This run uses the IHP SG13G2 PDK with a modified .lib file. The gates' delay, capacitance and power values were changed, so the results differ from those of the original IHP SG13G2. The other PDK files (.lef, .gds, wire RC) are unchanged.

==> src/rtl/regfile_sb.sv <==
// regfile_sb: two-write / two-read register file with a per-register
// pending (scoreboard) bit. Reservations mark a register pending; a write
// to that register clears it. Optional hardwired-zero r0 and write-to-read
// forwarding.
module regfile_sb #(
    parameter int DATA_W  = 16,
    parameter int ADDR_W  = 4,
    parameter int ZERO_R0 = 1,
    parameter int BYPASS  = 1
) (
    input  logic              clk,
    input  logic              rst_n,
    input  logic              we0,
    input  logic [ADDR_W-1:0] waddr0,
    input  logic [DATA_W-1:0] wdata0,
    input  logic              we1,
    input  logic [ADDR_W-1:0] waddr1,
    input  logic [DATA_W-1:0] wdata1,
    input  logic [ADDR_W-1:0] raddr0,
    input  logic [ADDR_W-1:0] raddr1,
    output logic [DATA_W-1:0] rdata0,
    output logic [DATA_W-1:0] rdata1,
    input  logic              rsv_en,
    input  logic [ADDR_W-1:0] rsv_addr,
    output logic              busy0,
    output logic              busy1,
    output logic              rsv_hit
);

    localparam int DEPTH = 2 ** ADDR_W;
    localparam logic [ADDR_W-1:0] ZERO_ADDR = '0;

    logic [DATA_W-1:0] regs [DEPTH];
    logic [DEPTH-1:0]  pending;
    logic [DEPTH-1:0]  pending_nxt;
    logic              we0_ok;
    logic              we1_ok;
    logic              rsv_ok;
    logic              rsv_hit_nxt;

    // Writes and reservations aimed at a hardwired-zero r0 are dropped here,
    // so nothing downstream ever touches r0's data or pending bit.
    assign we0_ok = we0 && !((ZERO_R0 != 0) && (waddr0 == ZERO_ADDR));
    assign we1_ok = we1 && !((ZERO_R0 != 0) && (waddr1 == ZERO_ADDR));
    assign rsv_ok = rsv_en && !((ZERO_R0 != 0) && (rsv_addr == ZERO_ADDR));

    // Read value for one port: r0 zero, then port-1 forward, port-0 forward, storage.
    function automatic logic [DATA_W-1:0] read_data(input logic [ADDR_W-1:0] a);
        logic [DATA_W-1:0] d;
        d = regs[a];
        if ((BYPASS != 0) && we0_ok && (waddr0 == a)) d = wdata0;
        if ((BYPASS != 0) && we1_ok && (waddr1 == a)) d = wdata1;
        if ((ZERO_R0 != 0) && (a == ZERO_ADDR))       d = '0;
        return d;
    endfunction

    // Busy for one port: pending bit, masked when a forwarded write covers it.
    function automatic logic read_busy(input logic [ADDR_W-1:0] a);
        logic b;
        b = pending[a];
        if ((BYPASS != 0) && ((we0_ok && (waddr0 == a)) || (we1_ok && (waddr1 == a)))) b = 1'b0;
        if ((ZERO_R0 != 0) && (a == ZERO_ADDR)) b = 1'b0;
        return b;
    endfunction

    // Combinational read ports.
    always_comb begin
        rdata0 = read_data(raddr0);
        rdata1 = read_data(raddr1);
        busy0  = read_busy(raddr0);
        busy1  = read_busy(raddr1);
    end

    // Next pending vector: writes clear first, then a reservation sets, so a
    // same-edge reservation wins over a write to the same register.
    always_comb begin
        // NOTE: start from a full default so every path assigns every bit; no latch.
        pending_nxt = pending;
        if (we0_ok) pending_nxt[waddr0] = 1'b0;
        if (we1_ok) pending_nxt[waddr1] = 1'b0;
        if (rsv_ok) pending_nxt[rsv_addr] = 1'b1;
    end

    // A hit is a reservation to a register already pending that no write at
    // this edge is clearing.
    assign rsv_hit_nxt = rsv_ok && pending[rsv_addr]
                         && !(we0_ok && (waddr0 == rsv_addr))
                         && !(we1_ok && (waddr1 == rsv_addr));

    // Register storage; port 1 is assigned last so it wins on an address clash.
    always_ff @(posedge clk or negedge rst_n) begin
        if (!rst_n) begin
            // NOTE: the array is reset on purpose -- reads of never-written
            // registers must return 0 -- which keeps it in flops, not a RAM.
            for (int i = 0; i < DEPTH; i++) regs[i] <= '0;
        end else begin
            // NOTE: non-blocking; with two assignments to one element the later one takes effect.
            if (we0_ok) regs[waddr0] <= wdata0;
            if (we1_ok) regs[waddr1] <= wdata1;
        end
    end

    // Scoreboard state: pending bits and the one-cycle reservation-hit flag.
    always_ff @(posedge clk or negedge rst_n) begin
        if (!rst_n) begin
            pending <= '0;
            rsv_hit <= 1'b0;
        end else begin
            pending <= pending_nxt;
            rsv_hit <= rsv_hit_nxt;
        end
    end

endmodule

==> config.mk <==
export PLATFORM = ihp-sg13g2
export DESIGN_NAME = regfile_sb
export DESIGN_NICKNAME = d
export VERILOG_FILES = /design/src/rtl/regfile_sb.sv
export SDC_FILE = /design/constraint.sdc
export NUM_CORES = 1
export LEC_CHECK = 0
export BUFFER_PORTS_ARGS = -buffer_cell sg13g2_buf_4
export CAP_MARGIN = 10
export CORE_MARGIN = 24
export CORE_UTILIZATION = 45
export DETAILED_ROUTE_END_ITERATION = 16
export LIB_FILES = /design/modified/sg13g2_stdcell_typ_1p20V_25C.lib
export PLACE_DENSITY = 0.59
export SETUP_SLACK_MARGIN = 0.02
export SLEW_MARGIN = 20
export SYNTH_ARGS = -nofsm -noshare
export SYNTH_HDL_FRONTEND = slang
export SYNTH_SLANG_ARGS = --single-unit
==> constraint.sdc <==
create_clock -name clk -period 3.95 [get_ports clk]
set_clock_uncertainty 0.2 [all_clocks]
set_input_delay 0.79 -clock clk [delete_from_list [all_inputs] [get_ports clk]]
set_output_delay 0.79 -clock clk [all_outputs]
set_load 0.05 [all_outputs]
==> ihp-sg13g2_excerpts/config.mk <==
# Some lines of ihp-sg13g2/config.mk
# The design's config.mk overrides what is set with ?=.
export DONT_USE_CELLS += \
sg13g2_lgcp_1 \
sg13g2_sighold \
sg13g2_slgcp_1 \
sg13g2_dfrbp_2
export IO_PLACER_V ?= Metal2
export IO_PLACER_H ?= Metal3
export MIN_ROUTING_LAYER    ?= Metal2
export MAX_ROUTING_LAYER    ?= Metal5
==> ihp-sg13g2_excerpts/tech.lef <==
# Some lines of ihp-sg13g2/lef/sg13g2_tech.lef
LAYER Metal2
  TYPE ROUTING ;
  DIRECTION VERTICAL ;
  PITCH 0.48 ;
  WIDTH 0.20 ;
END Metal2
LAYER Metal3
  TYPE ROUTING ;
  DIRECTION HORIZONTAL ;
  PITCH 0.42 ;
  WIDTH 0.20 ;
END Metal3
LAYER Metal4
  TYPE ROUTING ;
  DIRECTION VERTICAL ;
  PITCH 0.48 ;
  WIDTH 0.20 ;
END Metal4
LAYER Metal5
  TYPE ROUTING ;
  DIRECTION HORIZONTAL ;
  PITCH 0.42 ;
  WIDTH 0.20 ;
END Metal5
# Some lines of ihp-sg13g2/lef/sg13g2_stdcell.lef
SITE CoreSite
  CLASS CORE ;
  SIZE 0.48 BY 3.78 ;
END CoreSite
==> ihp-sg13g2_excerpts/setRC.tcl <==
# Some lines of ihp-sg13g2/setRC.tcl
# Resistance in kohm and capacitance in pF, per um of wire. Final timing uses extracted values instead.
set_layer_rc -layer Metal2 -resistance 2.53519E-03 -capacitance 1.69121E-04
set_layer_rc -layer Metal3 -resistance 1.54329E-03 -capacitance 1.82832E-04
set_layer_rc -layer Metal4 -resistance 6.31424E-04 -capacitance 1.66454E-04
set_layer_rc -layer Metal5 -resistance 6.84051E-04 -capacitance 8.57431E-05
set_wire_rc -signal -resistance 2.07259E-03 -capacitance 1.73072E-04
set_wire_rc -clock -resistance 2.48603E-03 -capacitance 1.44812E-04
==> ihp-sg13g2_excerpts/modified/cells.lib <==
/* modified .lib (not the original values) */
/* An excerpt, not the whole library; the values are the modified ones that the flow read. It holds,
   for a selection of cell families, the type with the most instances after synthesis of run 1. It
   also covers part of the worst setup path after synthesis of run 1. Some of that path's arcs have
   their delay table, with only the index points near the path's slews and loads. Of an arc's
   conditions, only those that set its delay on the path are kept. Further tables are examples, with
   their first few index points only. Everything else is left out. */
/* /design/modified/sg13g2_stdcell_typ_1p20V_25C.lib (modified) */
library (sg13g2_stdcell_typ_1p20V_25C) {
  delay_model : table_lookup;
  capacitive_load_unit (1,pf);
  leakage_power_unit : "1pW";
  time_unit : "1ns";
  voltage_unit : "1V";
  nom_voltage : 1.2;
  power_lut_template (POWER_7x7ds1) {
    variable_1 : input_transition_time;
    variable_2 : total_output_net_capacitance;
  }
  lu_table_template (TIMING_DELAY_7x7ds1) {
    variable_1 : input_net_transition;
    variable_2 : total_output_net_capacitance;
  }
  power_lut_template (passive_POWER_7x1ds1) {
    variable_1 : input_transition_time;
  }
  cell (sg13g2_a21oi_1) {
    area : 9.072;
    cell_leakage_power : 81.2787;
    pin (Y) {
      direction : "output";
      function : "!((A1*A2)+B1)";
      timing () {
        related_pin : "B1";
        timing_sense : negative_unate;
        timing_type : combinational;
        when : "(A1 * !A2)";
        cell_fall (TIMING_DELAY_7x7ds1) {
          index_1 ("0.0966, 0.174, 0.3294");
          index_2 ("0.001, 0.0234, 0.039");
          values ( \
            "0.0858946, 0.23502, 0.30865", \
            "0.108503, 0.302287, 0.38861", \
            "0.137599, 0.403174, 0.513739" \
          );
        }
      }
      internal_power () {
        related_pin : "B1";
        rise_power (POWER_7x7ds1) {
          index_1 ("0.0186, 0.0966");
          index_2 ("0.001, 0.0234, 0.039");
          values ( \
            "0.00187406, 0.00224798, 0.00221348", \
            "0.00182439, 0.00204001, 0.00208015" \
          );
        }
      }
    }
    pin (A1) {
      direction : "input";
      capacitance : 0.00373726;
      rise_capacitance : 0.00370254;
      fall_capacitance : 0.00377198;
    }
    pin (A2) {
      direction : "input";
      capacitance : 0.00378137;
      rise_capacitance : 0.00383882;
      fall_capacitance : 0.00372392;
    }
    pin (B1) {
      direction : "input";
      capacitance : 0.00356908;
      rise_capacitance : 0.00365651;
      fall_capacitance : 0.00348166;
    }
  }
  cell (sg13g2_a221oi_1) {
    area : 14.5152;
    pin (Y) {
      direction : "output";
      function : "!((A1*A2)+(B1*B2)+C1)";
      timing () {
        related_pin : "B2";
        timing_sense : negative_unate;
        timing_type : combinational;
        when : "(A1 * !A2 * B1 * !C1)";
        cell_fall (TIMING_DELAY_7x7ds1) {
          index_1 ("0.0966, 0.174");
          index_2 ("0.001, 0.0234");
          values ( \
            "0.156013, 0.355134", \
            "0.195829, 0.418716" \
          );
        }
      }
    }
    pin (A1) {
      direction : "input";
      capacitance : 0.00367852;
      rise_capacitance : 0.00364715;
      fall_capacitance : 0.00370989;
    }
    pin (A2) {
      direction : "input";
      capacitance : 0.00372306;
      rise_capacitance : 0.00378294;
      fall_capacitance : 0.0036632;
    }
    pin (B1) {
      direction : "input";
      capacitance : 0.00362642;
      rise_capacitance : 0.0036161;
      fall_capacitance : 0.00363673;
    }
    pin (B2) {
      direction : "input";
      capacitance : 0.00374553;
      rise_capacitance : 0.00382571;
      fall_capacitance : 0.00366537;
    }
    pin (C1) {
      direction : "input";
      capacitance : 0.00354132;
      rise_capacitance : 0.00363738;
      fall_capacitance : 0.00344525;
    }
  }
  cell (sg13g2_and3_1) {
    area : 12.7008;
    cell_leakage_power : 99.7302;
    pin (X) {
      direction : "output";
      function : "(A*B*C)";
      timing () {
        related_pin : "A";
        timing_sense : positive_unate;
        timing_type : combinational;
        cell_rise (TIMING_DELAY_7x7ds1) {
          index_1 ("0.0186, 0.0966");
          index_2 ("0.001, 0.0234, 0.039");
          values ( \
            "0.132154, 0.243297, 0.307922", \
            "0.178899, 0.290792, 0.355841" \
          );
        }
      }
    }
    pin (A) {
      direction : "input";
      capacitance : 0.00342322;
      rise_capacitance : 0.00341361;
      fall_capacitance : 0.00343282;
    }
    pin (B) {
      direction : "input";
      capacitance : 0.00339445;
      rise_capacitance : 0.00345132;
      fall_capacitance : 0.00333759;
    }
    pin (C) {
      direction : "input";
      capacitance : 0.00340535;
      rise_capacitance : 0.00347842;
      fall_capacitance : 0.00333227;
    }
  }
  cell (sg13g2_buf_1) {
    area : 7.2576;
    cell_leakage_power : 67.2934;
    pin (X) {
      direction : "output";
      function : "A";
    }
    pin (A) {
      direction : "input";
      capacitance : 0.00205968;
      rise_capacitance : 0.00208638;
      fall_capacitance : 0.00203299;
    }
  }
  cell (sg13g2_buf_4) {
    area : 14.5152;
    pin (X) {
      direction : "output";
      function : "A";
      timing () {
        related_pin : "A";
        timing_sense : positive_unate;
        timing_type : combinational;
        cell_rise (TIMING_DELAY_7x7ds1) {
          index_1 ("0.0186, 0.0966");
          index_2 ("0.001, 0.0936");
          values ( \
            "0.116215, 0.240214", \
            "0.184602, 0.310541" \
          );
        }
      }
    }
    pin (A) {
      direction : "input";
      capacitance : 0.00336896;
      rise_capacitance : 0.00351187;
      fall_capacitance : 0.00322605;
    }
  }
  cell (sg13g2_buf_8) {
    area : 23.5872;
    pin (X) {
      direction : "output";
      function : "A";
      timing () {
        related_pin : "A";
        timing_sense : positive_unate;
        timing_type : combinational;
        cell_rise (TIMING_DELAY_7x7ds1) {
          index_1 ("0.0186, 0.0966");
          index_2 ("0.001, 0.1872");
          values ( \
            "0.0916275, 0.211086", \
            "0.153633, 0.27502" \
          );
        }
      }
    }
    pin (A) {
      direction : "input";
      capacitance : 0.00779486;
      rise_capacitance : 0.00792505;
      fall_capacitance : 0.00766468;
    }
  }
  cell (sg13g2_dfrbpq_1) {
    area : 48.9888;
    cell_leakage_power : 342.046;
    pin (Q) {
      direction : "output";
      function : "IQ";
      timing () {
        related_pin : "CLK";
        timing_sense : non_unate;
        timing_type : rising_edge;
        cell_rise (TIMING_DELAY_7x7ds1) {
          index_1 ("0.0186, 0.0966");
          index_2 ("0.001, 0.0234");
          values ( \
            "0.282925, 0.401016", \
            "0.350928, 0.470061" \
          );
        }
      }
    }
    pin (CLK) {
      direction : "input";
      capacitance : 0.00310204;
      rise_capacitance : 0.00332567;
      fall_capacitance : 0.00284114;
      internal_power () {
        rise_power (passive_POWER_7x1ds1) {
          index_1 ("0.0186, 0.0966, 0.174");
          values ( \
            "0.0119305, 0.0115133, 0.0115419" \
          );
        }
      }
    }
    pin (D) {
      direction : "input";
      capacitance : 0.00158997;
      rise_capacitance : 0.00157867;
      fall_capacitance : 0.00160129;
    }
    pin (RESET_B) {
      direction : "input";
      capacitance : 0.00569706;
      rise_capacitance : 0.00570818;
      fall_capacitance : 0.00568779;
    }
    ff (IQ,IQN) {
      clear : "RESET_B'";
      clocked_on : "CLK";
      next_state : "D";
    }
  }
  cell (sg13g2_inv_1) {
    area : 5.4432;
    cell_leakage_power : 52.9227;
    pin (Y) {
      direction : "output";
      function : "!(A)";
      timing () {
        related_pin : "A";
        timing_sense : negative_unate;
        timing_type : combinational;
        cell_rise (TIMING_DELAY_7x7ds1) {
          index_1 ("0.0186, 0.0966");
          index_2 ("0.001, 0.0234, 0.039");
          values ( \
            "0.0318753, 0.13159, 0.198612", \
            "0.0617418, 0.197437, 0.26713" \
          );
        }
      }
    }
    pin (A) {
      direction : "input";
      capacitance : 0.0031542;
      rise_capacitance : 0.00321112;
      fall_capacitance : 0.00309728;
    }
  }
  cell (sg13g2_mux2_1) {
    area : 18.144;
    cell_leakage_power : 211.852;
    pin (X) {
      direction : "output";
      function : "(!S*A0)+(S*A1)";
      timing () {
        related_pin : "A0";
        timing_sense : positive_unate;
        timing_type : combinational;
        cell_rise (TIMING_DELAY_7x7ds1) {
          index_1 ("0.0186, 0.0966");
          index_2 ("0.001, 0.0234");
          values ( \
            "0.0979808, 0.185564", \
            "0.142025, 0.230021" \
          );
        }
      }
      internal_power () {
        related_pin : "S";
        rise_power (POWER_7x7ds1) {
          index_1 ("0.0186, 0.0966, 0.174");
          index_2 ("0.001, 0.0234, 0.039");
          values ( \
            "0.0109829, 0.0114434, 0.0114767", \
            "0.0108724, 0.0113095, 0.0113802", \
            "0.0108346, 0.0111861, 0.0112607" \
          );
        }
      }
    }
    pin (A0) {
      direction : "input";
      capacitance : 0.00275274;
      rise_capacitance : 0.00279478;
      fall_capacitance : 0.0027107;
    }
    pin (A1) {
      direction : "input";
      capacitance : 0.00285576;
      rise_capacitance : 0.00289763;
      fall_capacitance : 0.0028139;
    }
    pin (S) {
      direction : "input";
      capacitance : 0.00499981;
      rise_capacitance : 0.00504562;
      fall_capacitance : 0.00495399;
    }
  }
  cell (sg13g2_nand2_1) {
    area : 7.2576;
    cell_leakage_power : 42.2477;
    pin (Y) {
      direction : "output";
      function : "!(A*B)";
      timing () {
        related_pin : "A";
        timing_sense : negative_unate;
        timing_type : combinational;
        cell_rise (TIMING_DELAY_7x7ds1) {
          index_1 ("0.0186, 0.0966, 0.174");
          index_2 ("0.001, 0.0234");
          values ( \
            "0.0281703, 0.107707", \
            "0.0541949, 0.160596", \
            "0.0671823, 0.202502" \
          );
        }
      }
    }
    pin (A) {
      direction : "input";
      capacitance : 0.00331882;
      rise_capacitance : 0.00336679;
      fall_capacitance : 0.00327085;
    }
    pin (B) {
      direction : "input";
      capacitance : 0.00342484;
      rise_capacitance : 0.00356043;
      fall_capacitance : 0.00328923;
    }
  }
  cell (sg13g2_nor2_1) {
    area : 7.2576;
    cell_leakage_power : 67.9973;
    pin (Y) {
      direction : "output";
      function : "!(A+B)";
    }
    pin (A) {
      direction : "input";
      capacitance : 0.00319271;
      rise_capacitance : 0.00316279;
      fall_capacitance : 0.00322264;
    }
    pin (B) {
      direction : "input";
      capacitance : 0.00306501;
      rise_capacitance : 0.00314241;
      fall_capacitance : 0.00298761;
    }
  }
  cell (sg13g2_nor3_1) {
    area : 9.072;
    pin (Y) {
      direction : "output";
      function : "!(A+B+C)";
      timing () {
        related_pin : "C";
        timing_sense : negative_unate;
        timing_type : combinational;
        cell_rise (TIMING_DELAY_7x7ds1) {
          index_1 ("0.0186, 0.0966, 0.174, 0.3294");
          index_2 ("0.001, 0.0234, 0.039, 0.0648");
          values ( \
            "0.082455, 0.383854, 0.588776, 0.927115", \
            "0.119892, 0.42798, 0.633705, 0.972974", \
            "0.144597, 0.473471, 0.678726, 1.01833", \
            "0.179145, 0.563191, 0.775063, 1.11489" \
          );
        }
      }
    }
    pin (A) {
      direction : "input";
      capacitance : 0.00316153;
      rise_capacitance : 0.00311864;
      fall_capacitance : 0.00320441;
    }
    pin (B) {
      direction : "input";
      capacitance : 0.00317337;
      rise_capacitance : 0.00316328;
      fall_capacitance : 0.00318347;
    }
    pin (C) {
      direction : "input";
      capacitance : 0.0030437;
      rise_capacitance : 0.00312499;
      fall_capacitance : 0.00296241;
    }
  }
  cell (sg13g2_o21ai_1) {
    area : 9.072;
    cell_leakage_power : 103.845;
    pin (Y) {
      direction : "output";
      function : "!((A1+A2)*B1)";
      timing () {
        related_pin : "A1";
        timing_sense : negative_unate;
        timing_type : combinational;
        cell_rise (TIMING_DELAY_7x7ds1) {
          index_1 ("0.0186, 0.0966");
          index_2 ("0.001, 0.0234");
          values ( \
            "0.0715204, 0.239281", \
            "0.102023, 0.273954" \
          );
        }
      }
    }
    pin (A1) {
      direction : "input";
      capacitance : 0.00465274;
      rise_capacitance : 0.00478057;
      fall_capacitance : 0.00452491;
    }
    pin (A2) {
      direction : "input";
      capacitance : 0.00461003;
      rise_capacitance : 0.00486801;
      fall_capacitance : 0.00435205;
    }
    pin (B1) {
      direction : "input";
      capacitance : 0.00442929;
      rise_capacitance : 0.00455348;
      fall_capacitance : 0.0043051;
    }
  }
  cell (sg13g2_or2_1) {
    area : 9.072;
    cell_leakage_power : 49.4048;
    pin (X) {
      direction : "output";
      function : "(A+B)";
      timing () {
        related_pin : "A";
        timing_sense : positive_unate;
        timing_type : combinational;
        cell_rise (TIMING_DELAY_7x7ds1) {
          index_1 ("0.0186, 0.0966");
          index_2 ("0.001, 0.0234");
          values ( \
            "0.0918777, 0.199416", \
            "0.152455, 0.260846" \
          );
        }
      }
    }
    pin (A) {
      direction : "input";
      capacitance : 0.00281437;
      rise_capacitance : 0.0028036;
      fall_capacitance : 0.00282514;
    }
    pin (B) {
      direction : "input";
      capacitance : 0.00261872;
      rise_capacitance : 0.00267781;
      fall_capacitance : 0.00255961;
    }
  }
  cell (sg13g2_xor2_1) {
    area : 14.5152;
    cell_leakage_power : 138.613;
    pin (X) {
      direction : "output";
      function : "(A^B)";
      timing () {
        related_pin : "A";
        timing_sense : non_unate;
        timing_type : combinational;
        cell_rise (TIMING_DELAY_7x7ds1) {
          index_1 ("0.0186, 0.0966, 0.174");
          index_2 ("0.001, 0.0234, 0.039");
          values ( \
            "0.0651861, 0.21164, 0.311947", \
            "0.096947, 0.248381, 0.349014", \
            "0.116384, 0.279309, 0.380784" \
          );
        }
      }
    }
    pin (A) {
      direction : "input";
      capacitance : 0.00637725;
      rise_capacitance : 0.00645315;
      fall_capacitance : 0.00630134;
    }
    pin (B) {
      direction : "input";
      capacitance : 0.00570053;
      rise_capacitance : 0.00579061;
      fall_capacitance : 0.00561044;
    }
  }
}
(results with the modified .lib)
Word level (Yosys, flattened, before mapping)
Cells that the tools add are included.
{"block": "totals", "elab_cells": 115, "output_inout_bits": 35, "reg_bits": 273}
{"block": "op_classes", "magnitude_cmp": 14, "n_eq_ne": 6, "bitwise": 9, "n_reduce_logical": 29, "n_mux": 39}
{"op": "$bwmux 256", "count": 2}
{"op": "$mux 256", "count": 2}
{"op": "$mux 16", "count": 15}
{"op": "$bmux 16 s4", "count": 2}
{"op": "$demux 16 s4", "count": 2}
{"op": "$and 16x16->16", "count": 2}
{"op": "$not 16->16", "count": 2}
{"op": "$lt 4x5->1 const B", "count": 5}
{"op": "$eq 4x4->1", "count": 6}
{"op": "$ge 5x5->1 const B", "count": 4}
{"op": "$logic_not 4->1", "count": 5}
{"op": "$not 4->5", "count": 4}
{"op": "$logic_and 1x1->1", "count": 17}
{"op": "$or 16x16->16", "count": 1}
{"op": "$bmux 1 s4", "count": 3}
{"op": "$demux 1 s4", "count": 3}
{"op": "$ge 4x1->1 const B", "count": 3}
{"op": "$lt 5x1->1 const B", "count": 2}
{"op": "$mux 1", "count": 10}
{"op": "$logic_not 1->1", "count": 5}
{"op": "$logic_or 1x1->1", "count": 2}

Longest topological paths before layout
Gate-level depths: netlist of run 1.
{"block": "depth", "depth_word": 11, "depth_mapped": 9, "ltp_nobuf": 5}

Worst setup path before layout of run 1
No wires, ideal clock.
{"block": "synth_timing", "path_type": "in2out", "start": "input raddr0[1]", "end": "output busy0", "stages": 8, "setup_slack_ps": 193, "required_ps": 2960, "t_arrival_ps": 2767, "path_cell_list": "buf_8 > buf_8 > buf_8 > buf_4 > a221oi_1 > nor3_1 > a21oi_1 > nor3_1"}
{"block": "synth_between", "elab_chain_len": 5, "word_cells_on_any_way": 10, "classes_between": "eq/ne: 2; mux: 4; reduce/logical: 4"}
{"element": "from (decl)", "line_no": "19", "text": "input logic [ADDR_W-1:0] raddr0,"}
{"element": "parallel branches: the longest is 4 deep, another holds $bmux 1 s4"}
{"element": "$mux 1 *", "line_no": "62", "text": "if ((ZERO_R0 != 0) && (a == ZERO_ADDR)) b = 1'b0;"}
{"element": "to (decl)", "line_no": "25", "text": "output logic busy0,"}
Every way passes the cells marked *. The select of a mux whose other input is x is not followed.

Worst setup path in the final report of run 1
{"block": "layout_timing", "start": "input raddr0[0]", "end": "output rdata0[11]"}
{"block": "layout_between", "elab_chain_len": 7, "word_cells_on_any_way": 12, "classes_between": "eq/ne: 2; mux: 6; bitwise: 1; reduce/logical: 3"}
{"element": "$not 4->5 (implied by the code)", "line_no": "50", "text": "d = regs[a];"}
{"element": "$bmux 16 s4", "line_no": "50"}
{"element": "$mux 16 (implied by the code) (2 in a row)", "line_no": "50"}
{"element": "$mux 16", "line_no": "51", "text": "if ((BYPASS != 0) && we0_ok && (waddr0 == a)) d = wdata0;"}
{"element": "$mux 16", "line_no": "52", "text": "if ((BYPASS != 0) && we1_ok && (waddr1 == a)) d = wdata1;"}
{"element": "$mux 16 *", "line_no": "53", "text": "if ((ZERO_R0 != 0) && (a == ZERO_ADDR)) d = '0;"}
{"element": "to (decl)", "line_no": "21", "text": "output logic [DATA_W-1:0] rdata0,"}
Every way passes the cells marked *; elsewhere a longest branch is shown, timed or not. The select of a mux whose other input is x is not followed.

Cells and area after synthesis of run 1, for the excerpt's cell types
{"cell": "mux2_1", "count": 366, "total_area_um2": 6640.7}
{"cell": "nor2_1", "count": 263, "total_area_um2": 1908.7}
{"cell": "dfrbpq_1", "count": 256, "total_area_um2": 12541.1}
{"cell": "a21oi_1", "count": 224, "total_area_um2": 2032.1}
{"cell": "buf_1", "count": 91, "total_area_um2": 660.4}
{"cell": "nand2_1", "count": 80, "total_area_um2": 580.6}
{"cell": "o21ai_1", "count": 79, "total_area_um2": 716.7}
{"cell": "a221oi_1", "count": 62, "total_area_um2": 899.9}
{"cell": "inv_1", "count": 54, "total_area_um2": 293.9}
{"cell": "buf_4", "count": 51, "total_area_um2": 740.3}
{"cell": "buf_8", "count": 42, "total_area_um2": 990.7}
{"cell": "xor2_1", "count": 16, "total_area_um2": 232.2}
{"cell": "and3_1", "count": 15, "total_area_um2": 190.5}
{"cell": "or2_1", "count": 13, "total_area_um2": 117.9}
{"cell": "nor3_1", "count": 12, "total_area_um2": 108.9}
{"cell": "other types (21)", "count": 333, "total_area_um2": 5367.6}
{"cell": "all cells", "count": 1957, "total_area_um2": 34022.4}

Cell delays on the worst setup path before layout of run 1
No wires, ideal clock.
{"block": "synth_path_start", "path_type": "in2out", "port_arrival_ns": 0.7900}
{"cell": "buf_8", "pins": "A to X", "edge_in_out": "rise to rise", "input_slew_ns": 0.0000, "fanout": 6, "load_pF": 0.0296, "cell_delay_ns": 0.0951, "out_arrival_ns": 0.8851}
{"cell": "buf_8", "pins": "A to X", "edge_in_out": "rise to rise", "input_slew_ns": 0.0449, "fanout": 10, "load_pF": 0.0825, "cell_delay_ns": 0.1651, "out_arrival_ns": 1.0502}
{"cell": "buf_8", "pins": "A to X", "edge_in_out": "rise to rise", "input_slew_ns": 0.0896, "fanout": 10, "load_pF": 0.0812, "cell_delay_ns": 0.2003, "out_arrival_ns": 1.2505}
{"cell": "buf_4", "pins": "A to X", "edge_in_out": "rise to rise", "input_slew_ns": 0.0909, "fanout": 10, "load_pF": 0.0490, "cell_delay_ns": 0.2449, "out_arrival_ns": 1.4954}
{"cell": "a221oi_1", "pins": "B2 to Y", "edge_in_out": "rise to fall", "input_slew_ns": 0.1091, "fanout": 1, "load_pF": 0.0030, "cell_delay_ns": 0.1802, "out_arrival_ns": 1.6756}
{"cell": "nor3_1", "pins": "C to Y", "edge_in_out": "fall to rise", "input_slew_ns": 0.1785, "fanout": 1, "load_pF": 0.0037, "cell_delay_ns": 0.1848, "out_arrival_ns": 1.8604}
{"cell": "a21oi_1", "pins": "B1 to Y", "edge_in_out": "rise to fall", "input_slew_ns": 0.1645, "fanout": 1, "load_pF": 0.0030, "cell_delay_ns": 0.1222, "out_arrival_ns": 1.9826}
{"cell": "nor3_1", "pins": "C to Y", "edge_in_out": "fall to rise", "input_slew_ns": 0.1067, "fanout": 1, "load_pF": 0.0500, "cell_delay_ns": 0.7842, "out_arrival_ns": 2.7668}
{"block": "synth_capture", "t_arrival_ns": 2.7668, "required_ns": 2.9600, "setup_slack_ns": 0.1932}

(results with the modified .lib)
==> metrics.txt, run 1 <==
Buf+Inv Stages, Crit Path 4; drt drc 0; number of buffers added on ports 91; clock latency on the worst-skew pair 0.54 ns; Final Power 9.32 mW; DR pass1 iterations 5; CP Cell Sequence buf_16, and2_2, buf_8, buf_1, a221oi_1, nor4_2, a221oi_1, or2_2, buf_8; Sink Count 256; combinational share of power 0.246; Tcrit/Tclk final 1.01; Min Hold Slack 0.326 ns; max layer used Metal5; max-fanout violation count 0; placed cell areas 36,400 um^2; failing checks setup timing; layout cell share with drive strength beyond 1 0.155; Seq/Total Area, Yosys 0.369; area grow syn2layout 16.4%; Post-Synthesis Mean Instance Area 17.4 um^2; root buffer cell buf_8; Global Route Usage Sum 0.108; CTS Buffer Depth 3; worst min path class input pin to register; Vias 16.1k; Cell Area, Synth 34,000 um^2; gpl congestion 0.500; Routed WL 87,700 um; WP data required 2.96 ns; final instance area 39,600 um^2; min Tclk post-route 3.97 ns; Setup Viol. Count Final 2; wire length per cell 38.6 um; I/O pin count 92; H-tree depth 3; unrepaired setup endpoints after global routing true; Tapcells 0; Int Pwr 7.08 mW; Critical Path End Type primary output; relative slew slack 0.706; initial antenna violation count 0; status finished with violations; GRT Residual Overflow 0; initial core utilization 0.455; Post-DRT Antenna Nets 0; Nets 2,330; wire length on Metal4 3390 um; DP Worst Slack -0.244 ns; Max Clk Rate 252 MHz; Power Dens Cells 235 nW/um^2; Metal3 routed WL 40,700 um; floorplan row count 72; critical path's top delay family compound AO/OA/AOI/OAI gates; Synth Net Count 2,014; Clock Power Share 0.214; number of global-route vias before repair 16.0k; wl on Metal2 43,500 um; die height 323 um; NetSw 2.24 mW; synthesized instance count 1,957; post-route setup slack -0.0244 ns; Worst setup SP type input pin; slew of the pin with the lowest slew margin 0.737 ns; commonest non-fill, non-tap cell in the layout mux2_1; largest net degree at the start of global routing 9; max cap viols 0; first-pass GRT wire length 128,000 um; final hold violations 0; WS Path Type input pin to primary output; Worst-path clk slew 0.05 ns; setup TNS -0.0310 ns; leak pwr 1810 nW; Worst Path Max Fanout 6; hold_buf cts 0; Detailed Place HPWL 70,300 um; TritonCTS clock tree done; synth warn 1; switching share of power 0.240; Die Wd 323 um; Yosys reg bits 256; 1st-iter DRT viols 1,065; Worst Path Arrival 2.98 ns; fill count 4,094; drt via density 7.07; Max Slew Vio Count 0; worst stage delay on the critical path 0.55 ns; highest-delay cell along the critical path a221oi_1; Flop pwr share 0.540; total die area 104,000 um^2; commonest non-fill, non-tap cells in the layout 366 x mux2_1, 282 x buf_1, 262 x nor2_1, 256 x dfrbpq_1, 219 x a21oi_1; VDD IR-drop max 7.71 mV; number of antenna diodes 0; Placeable Area 74,700 um^2; total CTS buffers 41; Cell variety after synth 36
## power groups by stage
stage	Combinational [mW]	Sequential, mW	Clock, mW
floorplan	1.65	4.89	0
global placement	2.10	5.05	0
detailed placement	2.14	5.07	0
CTS	2.20	5.02	2.00
global route	2.47	5.09	2.09
finish	2.30	5.03	1.99
## flip-flops by register name, summed over array words and instances (netlist names)
register  count
pending      15
regs        240
rsv_hit       1
## logic make-up (layout without fill, tap and decap cells)
| group | after synthesis | in the layout | share of synthesized area |
|---|---|---|---|
| AND/OR/NAND/NOR | 496 | 496 | 0.120 |
| multiplexers | 427 | 427 | 0.264 |
| AO/OA/AOI/OAI | 422 | 422 | 0.127 |
| buffers and inverters | 332 | 646 | 0.110 |
| flip-flops | 256 | 256 | 0.369 |
| XOR/XNOR | 24 | 24 | 0.0102 |
## final timing paths
path                                 startpoint                    to  slack [ns]  depth (start not counted)
setup / recovery                      raddr0[0]            rdata0[11]       -0.02                          9
hold / removal                           rsv_en     rsv_hit$_DFF_PN0_        0.33                          2
setup reg to reg           pending[2]$_DFF_PN0_     rsv_hit$_DFF_PN0_        2.23                          5
hold reg to reg            pending[9]$_DFF_PN0_  pending[9]$_DFF_PN0_        0.36                          2
max in group asynchronous                 rst_n  pending[4]$_DFF_PN0_        1.73                          4
min in group asynchronous                 rst_n    regs[65]$_DFF_PN0_        0.78                          2
## metal layers
metal   track usage  vias up
Metal5            0        -
Metal3        0.180      530
Metal4      0.00127        4
Metal1            -     7801
Metal2        0.257     7717
## cell usage after synthesis
| cell type | count | share of area |
|---|---|---|
| nor2_1 | 263 | 0.056 |
| nor2b_2 | 1 | 0.00037 |
| mux4_1 | 61 | 0.068 |
| nand2b_1 | 25 | 0.0067 |
| a221oi_1 | 62 | 0.026 |
| a21oi_2 | 6 | 0.0026 |
| xor2_1 | 16 | 0.0068 |
| nand2_1 | 80 | 0.017 |
| nor2b_1 | 24 | 0.0064 |
| buf_4 | 51 | 0.022 |
| buf_2 | 87 | 0.023 |
| inv_2 | 1 | 0.00021 |
| and4_1 | 9 | 0.0038 |
| nand2_2 | 1 | 0.00032 |
| buf_8 | 42 | 0.029 |
| nor4_1 | 12 | 0.0038 |
| and2_2 | 1 | 0.00032 |
| and3_1 | 15 | 0.0056 |
| a21o_1 | 18 | 0.0067 |
| a21oi_1 | 224 | 0.060 |
| nor4_2 | 3 | 0.0019 |
| a22oi_1 | 33 | 0.011 |
| o21ai_1 | 79 | 0.021 |
| dfrbpq_1 | 256 | 0.37 |
| xnor2_1 | 8 | 0.0034 |
| nand4_1 | 2 | 0.00064 |
| buf_16 | 6 | 0.0080 |
| inv_1 | 54 | 0.0086 |
| mux2_1 | 366 | 0.20 |
| nand3b_1 | 7 | 0.0026 |
| or3_1 | 4 | 0.0015 |
| or2_1 | 13 | 0.0035 |
| buf_1 | 91 | 0.019 |
| nor3_1 | 12 | 0.0032 |
| and2_1 | 7 | 0.0019 |
| nand3_1 | 17 | 0.0045 |
## layout make-up
| class | count | area, um^2 | area share |
|---|---|---|---|
| Sequential cell | 256 | 12500 | 0.317 |
| Multi-Input combinational cell | 1369 | 17900 | 0.452 |
| Timing Repair Buffer | 550 | 7210 | 0.182 |
| Inverter | 55 | 301 | 0.00761 |
| Clock buffer | 41 | 1660 | 0.0420 |
## metrics by stage
stage,util,instances
final,0.530,2271
after global routing,0.530,2271
after CTS,0.515,2244
after detailed placement,0.487,2195
after global placement,0.487,2193
after floorplan,-,1957
## timing repair
| item | CTS | global route |
|---|---|---|
| pin swaps | 32 | 69 |
| endpoints found under the hold margin | 0 | 0 |
| setup endpoints to repair | 28 | 33 |
| setup buffers | 9 | 29 |
| gates resized for setup | 51 | 84 |
No activity file was read; power rests on OpenSTA's default activity.
==> inputs of run 2 (changes only) <==
- CORE_ASPECT_RATIO: unset -> 0.5
- GPL_TIMING_DRIVEN: unset -> 0
- REMOVE_ABC_BUFFERS: unset -> 1
(results with the modified .lib)
==> run 2 against run 1 <==
  * The flow still finishes with violations (setup timing)
  * Die area increased by 1.5%
  * Cell count decreased by 0.13%
  * Sequential cell count unchanged
  * Sequential power down 0.8%
  * Via count rose by 9.5%
  * Clock power rose by 11%
  * Clock-buffer cell count did not move
  * Highest routed layer unchanged
==> metrics.txt, run 2 (synthesis results as in run 1) <==
number of buffers added on ports 91 (unchanged); slew of the pin with the lowest slew margin 0.910 ns (+0.174 ns); Final Power 9.62 mW (+3.2%); Top cell by count, worst path buf_16; Nets 2,327 (-0.13%); root buffer cell buf_16; CP Cell Sequence buf_16, buf_16, buf_16, and2_2, buf_16, buf_16, a221oi_1, a221oi_1, nand3_1, a21o_1, buf_8; number of global-route vias before repair 16.9k (+5.6%); CP Capture Point rdata0[6]; register area 12,500 um^2 (unchanged); TritonCTS clock tree done; leak pwr 1740 nW (-3.9%); Global Route Usage Sum 0.134 (+0.0264); Metal4 usage 0.0131 (+0.0118); gr busiest metal Metal2; wire length per cell 49.6 um (+28%); Die Wd 437 um (+35%); area grow syn2layout 18.9%; Routed WL 112,000 um (+28%); max cap viols 0 (unchanged); total die area 106,000 um^2 (+1.5%); Worst Path Max Fanout 5 (-1); Max Clk Rate 229 MHz (-9.0%); floorplan row count 50 (-31%); commonest non-fill, non-tap cell in the layout mux2_1; Min Hold Slack 0.373 ns (+0.0469 ns); first-pass GRT wire length 154,000 um (+21%); Post-Place Cells 2,108 (-4.0%); hold_buf cts 0 (unchanged); DR pass1 iterations 7 (+2); gpl congestion 0.485 (-3.0%); initial antenna violation count 0 (unchanged); clock latency on the worst-skew pair 0.48 ns (-0.06 ns); worst r2r src pending[3]$_DFF_PN0_; layout cell share with drive strength beyond 1 0.157 (+0.00197); Metal2 track demand over resource 0.287 (+0.0300); fill count 3,855 (-5.8%); largest registers regs: 240 flops, pending: 15 flops, rsv_hit: 1 flops; reg-to-reg endpoint rsv_hit$_DFF_PN0_; min Tclk post-route 4.37 ns (+0.392 ns); number of flip-flops in the largest register 240 (unchanged); Power Dens Cells 238 nW/um^2 (+1.0%); unrepaired setup endpoints after global routing true; number of antenna diodes 0 (unchanged); VDD IR-drop max 3.83 mV (-50%); drt drc 0 (unchanged); reg2reg path depth 5 (unchanged); max-fanout violation count 0 (unchanged); GRT Residual Overflow 0 (unchanged); die height 242 um (-25%); Detailed Place HPWL 84,000 um (+19%); Tcrit/Tclk final 1.11 (+0.0993); Max Slew Vio Count 0 (unchanged); Tapcells 0 (unchanged); Placeable Area 73,500 um^2 (-1.7%); worst min path class register to register; final hold violations 0 (unchanged); most flop-heavy register regs; worst stage delay on the critical path 0.68 ns (+0.13 ns); 1st-iter DRT viols 1,637 (+54%); Post-DRT Antenna Nets 0 (unchanged); WP data required 2.96 ns (about the same); Vias 17.6k (+9.5%); total CTS buffers 41 (unchanged); failing checks setup timing; Critical Path End Type primary output; footprint of the multi-input gates 18,000 um^2 (+0.54%); H-tree depth 3 (unchanged); post-route setup slack -0.417 ns (-0.392 ns); largest net degree at the start of global routing 9 (unchanged); R2R setup slack 2.24 ns (about the same); Worst-path clk slew 0.05 ns (about the same); Setup Viol. Count Final 20 (+18); commonest non-fill, non-tap cells in the layout 366 x mux2_1, 300 x buf_1, 257 x nor2_1, 256 x dfrbpq_1, 220 x a21oi_1; CTS Buffer Depth 3 (unchanged); crit path launch raddr0[0]; relative slew slack 0.637 (-0.0693); initial core utilization 0.463 (+0.00769); highest-delay cell along the critical path a221oi_1; Worst Path Arrival 3.38 ns (+0.40 ns); I/O pin count 92 (unchanged); Worst setup SP type input pin; Metal3 Use GR 0.238 (+0.0577); Sink Count 256 (unchanged); WS Path Type input pin to primary output; status finished with violations; fin cells 2,268 (-0.13%); drt via density 7.75 (+9.6%)
run 2: cell types whose count changed in the layout (fill, tap and decap cells not counted), moves of 5 or more:
cell / delta
buf_8: -15
buf_1: +18
nor2_1: -5
nor2_2: +5
nor2b_1: -7
buf_4: +8
buf_2: -41
nor2b_2: +7
buf_16: +27
run 2: layout make-up:
class	count	share of cell area
Timing Repair Buffer	547	0.192
Sequential cell	256	0.310
Clock buffer	41	0.0460
Multi-Input combinational cell	1369	0.444
Inverter	55	0.00767
run 2: metal layers:
metal,up-vias,wire length [um]
Metal5,-,1670
Metal4,94,9800
Metal3,1138,54200
Metal2,8537,46700
Metal1,7807,-
run 2: worst min-delay path by stage:
stage                     cells past startpoint                   from  slack, ns               endpoint
final                                         2   pending[4]$_DFF_PN0_       0.37   pending[4]$_DFF_PN0_
after global routing                          2                 rsv_en       0.36      rsv_hit$_DFF_PN0_
after CTS                                     2                 rsv_en       0.35      rsv_hit$_DFF_PN0_
after detailed placement                      2  pending[12]$_DFF_PN0_       0.33  pending[12]$_DFF_PN0_
after global placement                        2   pending[8]$_DFF_PN0_       0.32   pending[8]$_DFF_PN0_
after floorplan                               2   pending[5]$_DFF_PN0_       0.29   pending[5]$_DFF_PN0_
run 2: stage by stage:
stage | setup TNS [ns] | instance area (um^2) | worst slack (ns) | utilization
final | -5.04 | 40500 | -0.417 | 0.550
after global routing | -7.24 | 40500 | -0.577 | 0.550
after CTS | -4.62 | 39100 | -0.467 | 0.533
after detailed placement | -166.96 | 34300 | -2.77 | 0.467
after global placement | -567.73 | 31900 | -3.25 | 0.434
after floorplan | -0.394 | 30600 | -0.0707 | -
run 2: critical path, delay by kind of cell:
family,cells,cell delay [ns]
compound gates,3,1.23
simple gates,2,0.49
buf+inv,6,0.86
run 2: report_power, final:
group          switching, mW  internal [mW]  total, mW
registers              0.342           4.64       4.99
clock network          0.857           1.35       2.21
logic                   1.15           1.27       2.42
run 2: what timing repair did:
item	CTS	global route
setup buffers	70	61
resized for setup	357	95
endpoints found under the setup margin	136	91
cloned	0	0
pin swaps	73	85
==> inputs of run 3 (changes only) <==
- PLACE_DENSITY: 0.59 -> 0.62
- SLEW_MARGIN: 20 -> unset
- clock period: 3.95 -> 3.89 ns (I/O delays scaled with it)
(results with the modified .lib)
==> run 3 against run 2 <==
  * The run still ends with setup timing unresolved
  * Routed wire length is 4.4% lower
  * Via count is 2.2% lower
  * Worst setup slack worse by 0.24 ns
  * Sequential cell count stayed put
  * Highest routed layer unchanged
  * Register-to-register slack worse by 0.06 ns
  * Clock-buffer cell count stayed put
  * Sequential share of layout area is 0.67 points higher
  * Hold slack hardly changed
  * Global-route usage is 0.54 points lower
==> metrics.txt, run 3 (synthesis results as in run 1) <==
number of flip-flops in the largest register 240 (unchanged); Post-DRT Antenna Nets 0 (unchanged); GRT Residual Overflow 0 (unchanged); CP Cell Sequence buf_16, buf_16, buf_16, buf_16, inv_1, and2_2, buf_1, a221oi_1, nand3_1, a21o_1, buf_8; total die area 106,000 um^2 (unchanged); fill count 3,890 (+0.91%); WS Path Type input pin to primary output; DR pass1 iterations 5 (-2); DP Worst Slack -2.99 ns (-0.222 ns); Critical Path End Type primary output; hold_buf cts 0 (unchanged); largest net degree at the start of global routing 9 (unchanged); min Tclk post-route 4.55 ns; commonest non-fill, non-tap cells in the layout 366 x mux2_1, 260 x buf_1, 257 x nor2_1, 256 x dfrbpq_1, 219 x a21oi_1; first-pass GRT wire length 150,000 um (-2.6%); final hold violations 0 (unchanged); gpl congestion 0.487 (+0.52%); highest-delay cell along the critical path a221oi_1; Int Pwr 7.36 mW (+1.3%); worst stage delay on the critical path 0.86 ns (+0.18 ns); 1st-iter DRT viols 1,589 (-2.9%); wire length on Metal4 9160 um (-6.6%); Nets 2,273 (-2.3%); Vias 17.2k (-2.2%); CTS Buffer Depth 3 (unchanged); slew of the pin with the lowest slew margin 0.959 ns (+0.0489 ns); wl on Metal2 45,400 um (-2.8%); die height 242 um (unchanged); final instance area 39,600 um^2 (-2.1%); relative slew slack 0.617 (-0.0195); initial antenna violation count 0 (unchanged); combinational share of power 0.251 (about the same); Die Wd 437 um (unchanged); number of antenna diodes 0 (unchanged); worst min path class register to register; Tcrit/Tclk final 1.17; area grow syn2layout 16.4%; status finished with violations; max-fanout violation count 0 (unchanged); VDD IR-drop max 5.05 mV (+32%); TritonCTS clock tree done; clock latency on the worst-skew pair 0.47 ns (about the same); Routed WL 107,000 um (-4.4%); Worst Hold Depth 2 (unchanged); Global Route Usage Sum 0.129 (-0.00535); Clock Power Share 0.230 (about the same); number of global-route vias before repair 16.8k (-0.56%); Max Clk Rate 220 MHz; H-tree depth 3 (unchanged); Post-Place Cells 2,104 (-0.19%); Worst Path Arrival 3.57 ns (+0.19 ns); wire length per cell 48.5 um (-2.0%); Placeable Area 73,500 um^2 (unchanged); Final Power 9.73 mW (+1.1%); Metal3 routed WL 51,300 um (-5.4%); Tapcells 0 (unchanged); total CTS buffers 41 (unchanged); Worst setup SP type input pin; Detailed Place HPWL 80,800 um (-3.8%); Min Hold Slack 0.372 ns (-0.0000590 ns); I/O pin count 92 (unchanged); number of buffers added on ports 91 (unchanged); max cap viols 0 (unchanged); setup TNS -8.47 ns (-3.43 ns); largest registers regs: 240 flops, pending: 15 flops, rsv_hit: 1 flops; footprint of the multi-input gates 18,000 um^2 (about the same); NetSw 2.36 mW (+0.76%); Flop pwr share 0.520 (+0.002); fin cells 2,214 (-2.4%); Worst Path Max Fanout 5 (unchanged); commonest non-fill, non-tap cell in the layout mux2_1; register area 12,500 um^2 (unchanged); floorplan row count 50 (unchanged); Worst-path clk slew 0.04 ns (about the same); reg2reg path depth 5 (unchanged); failing checks setup timing; Core Util, Final 0.539 (-0.0117); drt drc 0 (unchanged); switching share of power 0.243 (-0.000942); most flop-heavy register regs; drt via density 7.76 (+0.19%); placed cell areas 34,300 um^2 (about the same); Setup Viol. Count Final 29 (+45%); Sink Count 256 (unchanged); post-route setup slack -0.659 ns (-0.242 ns); initial core utilization 0.463 (unchanged); layout cell share with drive strength beyond 1 0.150 (-0.00656); Top cell by count, worst path buf_16; WP data required 2.91 ns (-0.05 ns); Power Dens Cells 246 nW/um^2 (+3.4%); root buffer cell buf_16; unrepaired setup endpoints after global routing true; Max Slew Vio Count 0 (unchanged); leak pwr 1770 nW (+1.7%)
run 3: cell count changes in the layout (fill, tap and decap cells not counted), sizes merged:
cell and change:
buf -54
run 3: worst max-delay path, delay by kind of cell:
kind | cells | cell delay (ns)
buf+inv | 7 | 0.96
simple gates | 2 | 0.57
compound gates | 2 | 1.26
run 3: metal layers:
layer,GRT usage,up-vias,share of wire
Metal1,-,7701,-
Metal2,0.282,8336,0.42
Metal3,0.224,1081,0.48
Metal4,0.0103,72,0.085
Metal5,0.00525,-,0.015
run 3: layout make-up:
type                       instances  share of cell area
multi-input combinational       1369               0.454
sequential                       256               0.317
timing repair buffer             493               0.175
clock buffer                      41              0.0470
inverter                          55             0.00761
run 3: what timing repair did:
action,in CTS,in global routing
setup buffers,66,11
pin swaps,103,57
gates resized for setup,349,53
endpoints found under the setup margin,122,103
run 3: final timing paths:
path	from	to	slack, ns
min	pending[12]$_DFF_PN0_	pending[12]$_DFF_PN0_	0.37
min in group asynchronous	rst_n	regs[176]$_DFF_PN0_	1.27
max	raddr0[1]	rdata0[1]	-0.66
max reg2reg	pending[2]$_DFF_PN0_	rsv_hit$_DFF_PN0_	2.18
min reg2reg	pending[12]$_DFF_PN0_	pending[12]$_DFF_PN0_	0.37
max in group asynchronous	rst_n	regs[195]$_DFF_PN0_	0.79
run 3: power groups by stage:
| stage | logic (mW) | clock network (mW) | registers (mW) |
|---|---|---|---|
| after floorplan | 1.52 | 0 | 4.98 |
| after global placement | 2.10 | 0 | 5.13 |
| after detailed placement | 2.17 | 0 | 5.08 |
| after CTS | 2.36 | 2.21 | 5.04 |
| after global routing | 2.58 | 2.30 | 5.10 |
| final | 2.44 | 2.23 | 5.06 |
